<file path="src/rtl/hdmi_sched_pkg.sv">
// Shared types and width helpers for the HDMI mode scheduler.
// Imported by the scheduler top and its key debouncer.
package hdmi_sched_pkg;

    typedef enum logic [1:0] {
        AUTO,
        HOLD,
        PAUSED
    } sched_state_t;

    localparam int MIN_CNT_W = 1;

    // Width able to hold 0..max_v, never narrower than one bit.
    function automatic int cnt_w(input int max_v);
        if (max_v < 1)
            return MIN_CNT_W;
        return $clog2(max_v + 1);
    endfunction

endpackage

</file>
<file path="src/rtl/hdmi_mode_sched_key_debounce.sv">
// Key synchroniser and debouncer for the manual mode-advance button.
// Emits a single-cycle press pulse per accepted released->pressed edge.
module key_debounce
    import hdmi_sched_pkg::*;
#(
    parameter int CYC = 1000000
) (
    input  logic clk_i,
    input  logic rst_n_i,
    input  logic key_n_i,
    output logic press_o
);

    localparam int CW = cnt_w(CYC - 1);

    logic          s1;
    logic          s2;
    logic          stable;
    logic [CW-1:0] cnt;

    // cnt tracks how many consecutive samples disagree with the accepted level.
    always_ff @(posedge clk_i or negedge rst_n_i) begin
        if (!rst_n_i) begin
            s1      <= 1'b1;
            s2      <= 1'b1;
            stable  <= 1'b1;
            cnt     <= '0;
            press_o <= 1'b0;
        end else begin
            s1      <= key_n_i;
            s2      <= s1;
            press_o <= 1'b0;
            if (s2 == stable) begin
                cnt <= '0;
            end else if (cnt == CW'(CYC - 1)) begin
                stable  <= s2;
                cnt     <= '0;
                press_o <= ~s2;
            end else begin
                cnt <= cnt + CW'(1);
            end
        end
    end

endmodule

</file>
<file path="src/rtl/hdmi_mode_sched.sv">
// Frame-synchronous processing-mode scheduler for the HDMI pipeline.
// Auto-cycles modes, with manual advance + hold and a pause level.
module hdmi_mode_sched
    import hdmi_sched_pkg::*;
#(
    parameter int N_MODES         = 4,
    parameter int FRAMES_PER_MODE = 120,
    parameter int HOLD_FRAMES     = 600,
    parameter int DEBOUNCE_CYC    = 1000000
) (
    input  logic                       clk_i,
    input  logic                       rst_n_i,
    input  logic                       vsync_i,
    input  logic                       key_n_i,
    input  logic                       pause_i,
    output logic [N_MODES-1:0]         mode_o,
    output logic [$clog2(N_MODES)-1:0] mode_idx_o,
    output logic                       frame_start_o,
    output logic                       hold_o
);

    localparam int IW = $clog2(N_MODES);
    localparam int FW = cnt_w(FRAMES_PER_MODE - 1);
    localparam int HW = cnt_w(HOLD_FRAMES - 1);

    sched_state_t  state;
    logic          vs_q;
    logic          fs;
    logic          press;
    logic          pend;
    logic          pend_now;
    logic [FW-1:0] frm_cnt;
    logic [HW-1:0] hold_cnt;
    logic [IW-1:0] idx_nx;
    logic [N_MODES-1:0] mode_nx;

    key_debounce #(
        .CYC(DEBOUNCE_CYC)
    ) u_key (
        .clk_i   (clk_i),
        .rst_n_i (rst_n_i),
        .key_n_i (key_n_i),
        .press_o (press)
    );

    assign fs       = vsync_i & ~vs_q;
    // A press landing on the frame-start cycle is honoured by that frame.
    assign pend_now = pend | press;
    assign idx_nx   = (mode_idx_o == IW'(N_MODES - 1)) ? '0
                                                       : mode_idx_o + IW'(1);
    assign mode_nx  = N_MODES'(1) << idx_nx;

    always_ff @(posedge clk_i or negedge rst_n_i) begin
        if (!rst_n_i) begin
            vs_q          <= 1'b0;
            frame_start_o <= 1'b0;
            pend          <= 1'b0;
            state         <= AUTO;
            frm_cnt       <= '0;
            hold_cnt      <= '0;
            mode_idx_o    <= '0;
            mode_o        <= N_MODES'(1);
            hold_o        <= 1'b0;
        end else begin
            vs_q          <= vsync_i;
            frame_start_o <= fs;
            pend          <= fs ? 1'b0 : pend_now;
            if (fs) begin
                unique case (state)
                    AUTO, PAUSED: begin
                        if (pend_now) begin
                            mode_idx_o <= idx_nx;
                            mode_o     <= mode_nx;
                            frm_cnt    <= '0;
                            hold_cnt   <= HW'(HOLD_FRAMES - 1);
                            state      <= HOLD;
                            hold_o     <= 1'b1;
                        end else if (state == PAUSED) begin
                            if (!pause_i) begin
                                state   <= AUTO;
                                frm_cnt <= '0;
                            end
                        end else if (pause_i) begin
                            state <= PAUSED;
                        end else if (frm_cnt == FW'(FRAMES_PER_MODE - 1)) begin
                            mode_idx_o <= idx_nx;
                            mode_o     <= mode_nx;
                            frm_cnt    <= '0;
                        end else begin
                            frm_cnt <= frm_cnt + FW'(1);
                        end
                    end
                    HOLD: begin
                        if (pend_now) begin
                            mode_idx_o <= idx_nx;
                            mode_o     <= mode_nx;
                            hold_cnt   <= HW'(HOLD_FRAMES - 1);
                        end else if (hold_cnt == '0) begin
                            frm_cnt <= '0;
                            state   <= pause_i ? PAUSED : AUTO;
                            hold_o  <= 1'b0;
                        end else begin
                            hold_cnt <= hold_cnt - HW'(1);
                        end
                    end
                    default: begin
                        state  <= AUTO;
                        hold_o <= 1'b0;
                    end
                endcase
            end
        end
    end

endmodule

</file>
<file path="config.mk">
export PLATFORM = ihp-sg13g2
export DESIGN_NAME = hdmi_mode_sched
export DESIGN_NICKNAME = d
export VERILOG_FILES = /design/src/rtl/hdmi_sched_pkg.sv /design/src/rtl/hdmi_mode_sched_key_debounce.sv /design/src/rtl/hdmi_mode_sched.sv
export SDC_FILE = /design/constraint.sdc
export NUM_CORES = 1
export LEC_CHECK = 0
export CAP_MARGIN = 40
export CELL_PAD_IN_SITES_DETAIL_PLACEMENT = 1
export CELL_PAD_IN_SITES_GLOBAL_PLACEMENT = 1
export CORE_MARGIN = 20
export CORE_UTILIZATION = 50
export CTS_CLUSTER_SIZE = 4
export DETAILED_ROUTE_END_ITERATION = 12
export DONT_BUFFER_PORTS = 1
export GPL_ROUTABILITY_DRIVEN = 0
export PLACE_DENSITY_LB_ADDON = 0.1
export SETUP_SLACK_MARGIN = 0.3
export SYNTH_ARGS = -nofsm -noshare
export SYNTH_HDL_FRONTEND = slang
export SYNTH_SLANG_ARGS = --single-unit
</file>
<file path="constraint.sdc">
create_clock -name clk_i -period 1.52 [get_ports clk_i]
set_input_delay 0.152 -clock clk_i [delete_from_list [all_inputs] [get_ports clk_i]]
set_output_delay 0.152 -clock clk_i [all_outputs]
set_load 0.1 [all_outputs]
</file>
==> results of run 1 <==
## sequential cells by signal, summed over array words and instances (netlist names)
register and cells:
frame_start_o 1, hold_o 1, u_key.cnt 20, u_key.stable 1, frm_cnt 7, u_key.press_o 1, vs_q 1, mode_o 4
pend 1, state 2, hold_cnt 10, mode_idx_o 2, u_key.s1 1, u_key.s2 1
## cell usage in the layout, fill, tap and decap left out, types with 4 or more instances in the layout
cell type	n
nor2b_1	8
a22oi_1	6
buf_1	27
nor2_1	37
buf_2	8
mux2_1	11
inv_1	22
nand2_1	22
nor3_1	12
and2_1	5
nand2b_1	5
a21oi_1	12
dfrbpq_1	46
buf_4	9
a221oi_1	4
xor2_1	7
nor4_2	7
nand3_1	15
o21ai_1	14
dfrbpq_2	7
xnor2_1	11
nand3b_1	4
nor4_1	6
nand4_1	12
or2_1	4
## cell type report
class / count / area, µm² / share of cell area
repair buffers: 37 / 301.2 / 0.05524
clock buffers: 9 / 130.6 / 0.02396
flip-flops and latches: 53 / 2609 / 0.4785
inverters: 20 / 110.7 / 0.02030
multi-input cells: 216 / 2284 / 0.4190
clock inverters: 3 / 16.33 / 0.002995
## per-layer routing
| metal | vias to the layer above | GRT usage |
|---|---|---|
| Metal5 | - | 0 |
| Metal4 | 0 | 0 |
| Metal3 | 25 | 0.08567 |
| Metal2 | 1002 | 0.1633 |
| Metal1 | 1155 | - |
## kinds of logic after synthesis
logic type | synth area share
AND/OR/NAND/NOR | 0.2737
multiplexers | 0.03983
buffers and inverters | 0.03947
XOR/XNOR | 0.05214
flip-flops | 0.5181
AO/OA/AOI/OAI | 0.07671
## power groups by stage
stage               Combinational, mW  Clock, mW  Sequential, mW
floorplan                       0.502          0            2.51
global placement                0.753          0            2.43
detailed placement              0.770          0            2.43
CTS                             0.778      0.537            2.40
global route                    0.875      0.576            2.43
finish                          0.790      0.524            2.41
## per-stage QoR
step | area [µm²] | setup slack [ns]
finish | 5452 | 0.3454
detailed placement | 5093 | 0.1803
global placement | 5093 | 0.2248
CTS | 5347 | 0.3056
global route | 5452 | 0.2629
floorplan | 5022 | 0.3553
## worst max-delay path: cells and delay by family, from the launching register on
| family | cells | cell delay, ns |
|---|---|---|
| AND/OR/NAND/NOR | 3 | 0.42 |
| flip-flops | 1 | 0.23 |
| buffers and inverters | 2 | 0.19 |
| multiplexers | 1 | 0.20 |
## what timing repair did
action / in CTS / in global routing
hold buffers: 2 / 0
gates resized for setup: 2 / 20
setup buffers: 8 / 5
pin swaps: 4 / 8
hold endpoints to repair: 2 / 0
endpoints found under the setup margin: 11 / 29
## worst paths after layout
check	depth (start not counted)	endpoint	startpoint	slack, ns
min in group clk_i	2	state[1]	pause_i	0.03
hold / removal	0	u_key.s1	rst_n_i	0.02
max in group asynchronous	0	hold_cnt[2]	rst_n_i	1.46
setup reg to reg	6	u_key.cnt[17]	u_key.cnt[1]	0.35
setup / recovery	6	u_key.cnt[17]	u_key.cnt[1]	0.35
hold reg to reg	0	u_key.s2	u_key.s1	0.20
==> results.txt, run 1 <==
Internal power of the cells: 2.742 mW
Post-route clock skew: 0.008819 ns
Routed length per placed instance: 25.34 µm
F_max: 851.4 MHz
HPWL after DPL: 5919 µm
First-pass iteration count of the detailed router: 4
Number of cell rows: 25
Setup repair after global routing missed its margin: true
Tmin final: 1.175 ns
Wire length on Metal4: 141 µm
Std-Cell Core Area: 9435 µm²
Max_slew headroom: 0.8284
Top cell type's share of synthesized area: 0.5181
Vias: 2,182
Commonest register cell after synthesis: dfrbpq_1
Sequential area share after synthesis: 0.5181
Leading post-synthesis cells by cell area: dfrbpq_1 52%, nor2_1 5.5%, mux2_1 4.0%
Remaining global-route overflow: 0
DIE AREA: 19,630 µm²
Count of inserted tapcells: 0
Part of the total power dissipated in sequential elements: 0.647
Crit Path Max Fanout: 5
Number of flip-flops and latches in the synthesized netlist: 53
Outcome: finished clean
Fraction of power spent switching nets: 0.2635
Synthesis warning total: 1
TritonCTS Sinks: 53
CP Capture Type: flop
Remaining design rule violation count: 0
Dpl cells: 311
Number of global-route vias before repair: 2,252
Setup Crit Path Kind: flop to flop
Clk pwr share: 0.141
Metal2 wire length: 5071 µm
Clock buffer count from CTS: 9
Cell taking the most area after synthesis: dfrbpq_1
Post-Route WL: 8564 µm
Initial core utilization: 0.5312
Master of the slowest instance on the critical path: dfrbpq_1
Total of max-cap violations: 0
Growth of design area from synthesis to finish: 8.798%
Fin crit share: 0.7727
Global-route wire length before repair: 13,510 µm
Latest clock arrival within the worst-skew pair: 0.24 ns
Clk buf depth: 2
Number of nets at the end of the flow: 342
# fillers: 617
Most used standard cell by instance count after synthesis: dfrbpq_1
PnR Total Power: 3.724 mW
Slew at the pin closest to its max-slew limit: 0.4304 ns
Largest net degree at the start of global routing: 54
Max-fanout violation count: 0
Number of antenna violations at the first check in global routing: 0
Remaining number of nets flagged by the antenna check after routing: 0
Min-Delay Path Class: primary input to asynchronous set/reset pin
H-Tree Level Count: 3
Final cell utilization of the core: 0.5779
Synth Cell Area: 5011 µm²
Vertical die dimension: 140.1 µm
Worst hold margin: 0.01910 ns
Detail Route Metal3 WL: 3351 µm
Type of element launching the critical path: flop
Most frequent cells after synthesis: 53 x dfrbpq_1, 38 x nor2_1, 22 x nand2_1
Number of library cell types mapped by synthesis: 30
Synthesized instance count: 300
Mapped Avg Cell Area: 16.70 µm²
Worst IR drop on VDD: 5.736 mV
Highest metal layer with signal wires: Metal4
Count of pins on the block boundary: 13
Register clock-pin slew on the reported worst setup and hold paths: 0.05 ns
Power per cell area: 683.0 nW/µm²
Die X: 140.1 µm
Total global-route track usage: 0.05976
Worst Path Arrival: 1.28 ns
Number of non-filler instances in the completed layout: 338
Master cell of the clock root buffer: buf_4
Share of final-layout standard cells stronger than drive strength 1: 0.1124
Data required time at the worst endpoint: 1.62 ns
Static leakage power: 238.9 nW
Per-cell via count in the routed design: 6.456
Final setup vio count: 0
Sequence of cells on the critical path: nand4_1, buf_2, buf_1, nor4_2, mux2_1, nor3_1
Total negative setup slack: 0 ns
Final hold vios: 0
CTS tree: done
Initial DRC count: 130
Final Slew Violations: 0
Worst stage delay on the critical path: 0.23 ns
Number of port buffers: 0
P_sw: 0.9814 mW
Combinational share of power: 0.212
Ant. Diodes: 0
Net count of the mapped netlist: 305
Note: power is estimated with default switching activity, not from simulation.
==> run 2, diff against run 1 <==
- ABC_AREA: default -> 1
- CORE_UTILIZATION: 50 -> 45
- clock period: 1.52 -> 1 ns (I/O delays scaled with it)
==> run 2 against run 1 <==
  * The run now ends with hold timing, setup timing unresolved
  * Setup slack worse by 1.1 ns
  * Critical path depth is 5 higher
  * First-iteration DRC count grew to 3.2 times the previous value
  * Sequential share of layout area is 10 points lower
  * Register-to-register slack worse by 1.1 ns
  * Sequential cell count stayed put
  * Worst hold slack worse by 0.067 ns
  * Synthesized cell count is 7.0% lower
  * Via count is 40% higher
  * Combinational power grew to 3.1 times the previous value
==> results.txt, run 2 <==
Outcome: complete, but fails checks
Violations in the final reports: hold timing, setup timing
Worst IR drop on VDD: 6.748 mV
Remaining number of nets flagged by the antenna check after routing: 0
Sequential area share after synthesis: 0.5784
Max-fanout violation count: 0
Worst hold margin: -0.04791 ns
Mapped Avg Cell Area: 16.09 µm²
Static leakage power: 137.7 nW
Biggest register: u_key.cnt
Growth of design area from synthesis to finish: 54.53%
Number of cell rows: 25
Commonest cells after routing, fill and taps aside: 168 x buf_1, 40 x dfrbpq_1, 39 x inv_1
Area after DPL: 5267 µm²
Remaining design rule violation count: 0
Type of element launching the critical path: flop
Setup Crit Path Kind: flop to flop
Number of library cell types mapped by synthesis: 26
Slew at the pin closest to its max-slew limit: 0.2201 ns
Fin crit share: 1.749
Dpl cells: 370
Latest clock arrival within the worst-skew pair: 0.25 ns
Synthesized instance count: 279
Data required time at the worst endpoint: 1.12 ns
Clock buffer count from CTS: 9
Final worst setup slack: -0.7495 ns
Power per cell area: 1021 nW/µm²
Count of pins on the block boundary: 13
Final cell utilization of the core: 0.7387
Tmin final: 1.749 ns
Number of flip-flops and latches in the synthesized netlist: 53
Final setup vio count: 43
Final Slew Violations: 0
Dominant combinational cell family by area after synthesis: simple AND/OR/NAND/NOR gates
# fillers: 622
Per-cell via count in the routed design: 6.079
HPWL after DPL: 5418 µm
Most used standard cell by instance count after synthesis: dfrbpq_1
Routed length per placed instance: 30.33 µm
H-Tree Level Count: 3
First-pass iteration count of the detailed router: 4
Vertical die dimension: 139.9 µm
Final hold vios: 53
Post-synthesis compound-gate area fraction: 0.09092
Largest registers: u_key.cnt (20), hold_cnt (10), frm_cnt (7)
Max_slew headroom: 0.9122
Share of final-layout standard cells stronger than drive strength 1: 0.3036
FF/Latch Area: 2620 µm²
Total of max-cap violations: 0
Most frequent cells after synthesis: 53 x dfrbpq_1, 48 x inv_1, 36 x nor2_1
Number of antenna violations at the first check in global routing: 0
Post-route clock skew: 0.01061 ns
Top cell type's share of synthesized area: 0.5784
Clk buf depth: 2
PnR Total Power: 7.085 mW
CTS tree: done
Min-Delay Path Class: primary input to asynchronous set/reset pin
Worst Path Arrival: 1.87 ns
Synthesis warning total: 1
Total global-route track usage: 0.08181
Count of inserted tapcells: 0
TritonCTS Sinks: 53
Most common library cell in the layout ignoring fill and taps: buf_1
Commonest register cell after synthesis: dfrbpq_1
Setup repair after global routing missed its margin: true
Synth Cell Area: 4489 µm²
Initial core utilization: 0.4781
Crit Path Max Fanout: 4
Ant. Diodes: 0
Combined area of the multi-input logic cells: 1894 µm²
Master cell of the clock root buffer: buf_4
Hold buffer count at cts: 3
Net count of the mapped netlist: 284
Cell taking the most area after synthesis: dfrbpq_1
Post-route cell area: 6936 µm²
Max reg flops: 20
Number of non-filler instances in the completed layout: 504
Fraction of synthesized area in multiplexers: 0
Global-route wire length before repair: 18,120 µm
Total negative setup slack: -23.03 ns
CP Capture Type: flop
Number of port buffers: 0
Post-synthesis share of cell area spent on xor and xnor gates: 0.01617
Initial DRC count: 415
Leading post-synthesis cells by cell area: dfrbpq_1 58%, inv_1 5.8%, nor2_1 5.8%
DIE AREA: 19,570 µm²
Die X: 139.9 µm
Number of global-route vias before repair: 2,769
Vias: 3,064
F_max: 571.6 MHz
Largest net degree at the start of global routing: 54
Post-Route WL: 15,280 µm
Number of nets at the end of the flow: 505
Std-Cell Core Area: 9390 µm²
Simple-gate share of the synthesized area: 0.2514
Remaining global-route overflow: 0
Register clock-pin slew on the reported worst setup and hold paths: 0.06 ns
-- run 2: through the flow --
step                      setup slack, ns  hold WS, ns
after global placement            -0.4244       0.1328
after global routing              -0.8329     -0.05307
final                             -0.7495     -0.04791
after floorplan                   -0.4464       0.1322
after CTS                         -0.4230     -0.03208
after detailed placement          -0.4341       0.1329
-- run 2: where the power goes --
group,total (mW),internal [mW],switching (mW)
Sequential,3.68,3.45,0.235
Clock,0.917,0.376,0.541
Combinational,2.48,1.04,1.45
Total,7.09,4.86,2.22
-- run 2: cell type report --
type | instances | area share
sequential | 53 | 0.3777
timing repair buffer | 211 | 0.2799
clock inverter | 3 | 0.002354
multi-input combinational | 175 | 0.2731
inverter | 50 | 0.04499
clock buffer | 12 | 0.02197
-- run 2: cell families (layout without fill, tap and decap cells) --
family          Yosys count  count (layout)
simple gates            128             128
compound gates           42              42
flops                    53              53
xor+xnor                  5               5
buf+inv                  51             276
-- run 2: final timing paths --
path	cells past startpoint	startpoint	endpoint	slack, ns
setup / recovery	11	u_key.cnt[1]	u_key.cnt[18]	-0.75
hold / removal	0	rst_n_i	u_key.cnt[10]	-0.05
setup reg to reg	11	u_key.cnt[1]	u_key.cnt[18]	-0.75
hold reg to reg	0	u_key.s1	u_key.s2	0.21
max in group asynchronous	0	rst_n_i	hold_cnt[5]	1.01
min in group clk_i	3	vsync_i	pend	0.14
-- run 2: repair_timing --
| item | 4_1_cts | 5_1_grt |
|---|---|---|
| setup buffers | 78 | 38 |
| pin swaps | 16 | 29 |
| hold endpoints to repair | 43 | 42 |
| setup endpoints to repair | 56 | 56 |
| cloned | 0 | 0 |
| gates resized for setup | 54 | 63 |
-- run 2: per-layer routing --
layer | up-vias | GRT usage | wire length [µm]
Metal5 | - | 0 | 0
Metal4 | 0 | 0.003103 | 1467
Metal3 | 164 | 0.1062 | 5069
Metal2 | 1512 | 0.2349 | 8747
Metal1 | 1388 | - | -
-- run 2: worst max-delay path, stage by stage, from the launching register on --
cell and delay [ns]:
dfrbpq_1 0.20, nand3_1 0.14, nor3_2 0.16, nand4_1 0.15, buf_2 0.13, nor3_2 0.11, nand4_1 0.19, nor3_2 0.22
nand2_2 0.13, inv_4 0.05, nand2b_2 0.07, a21oi_2 0.08
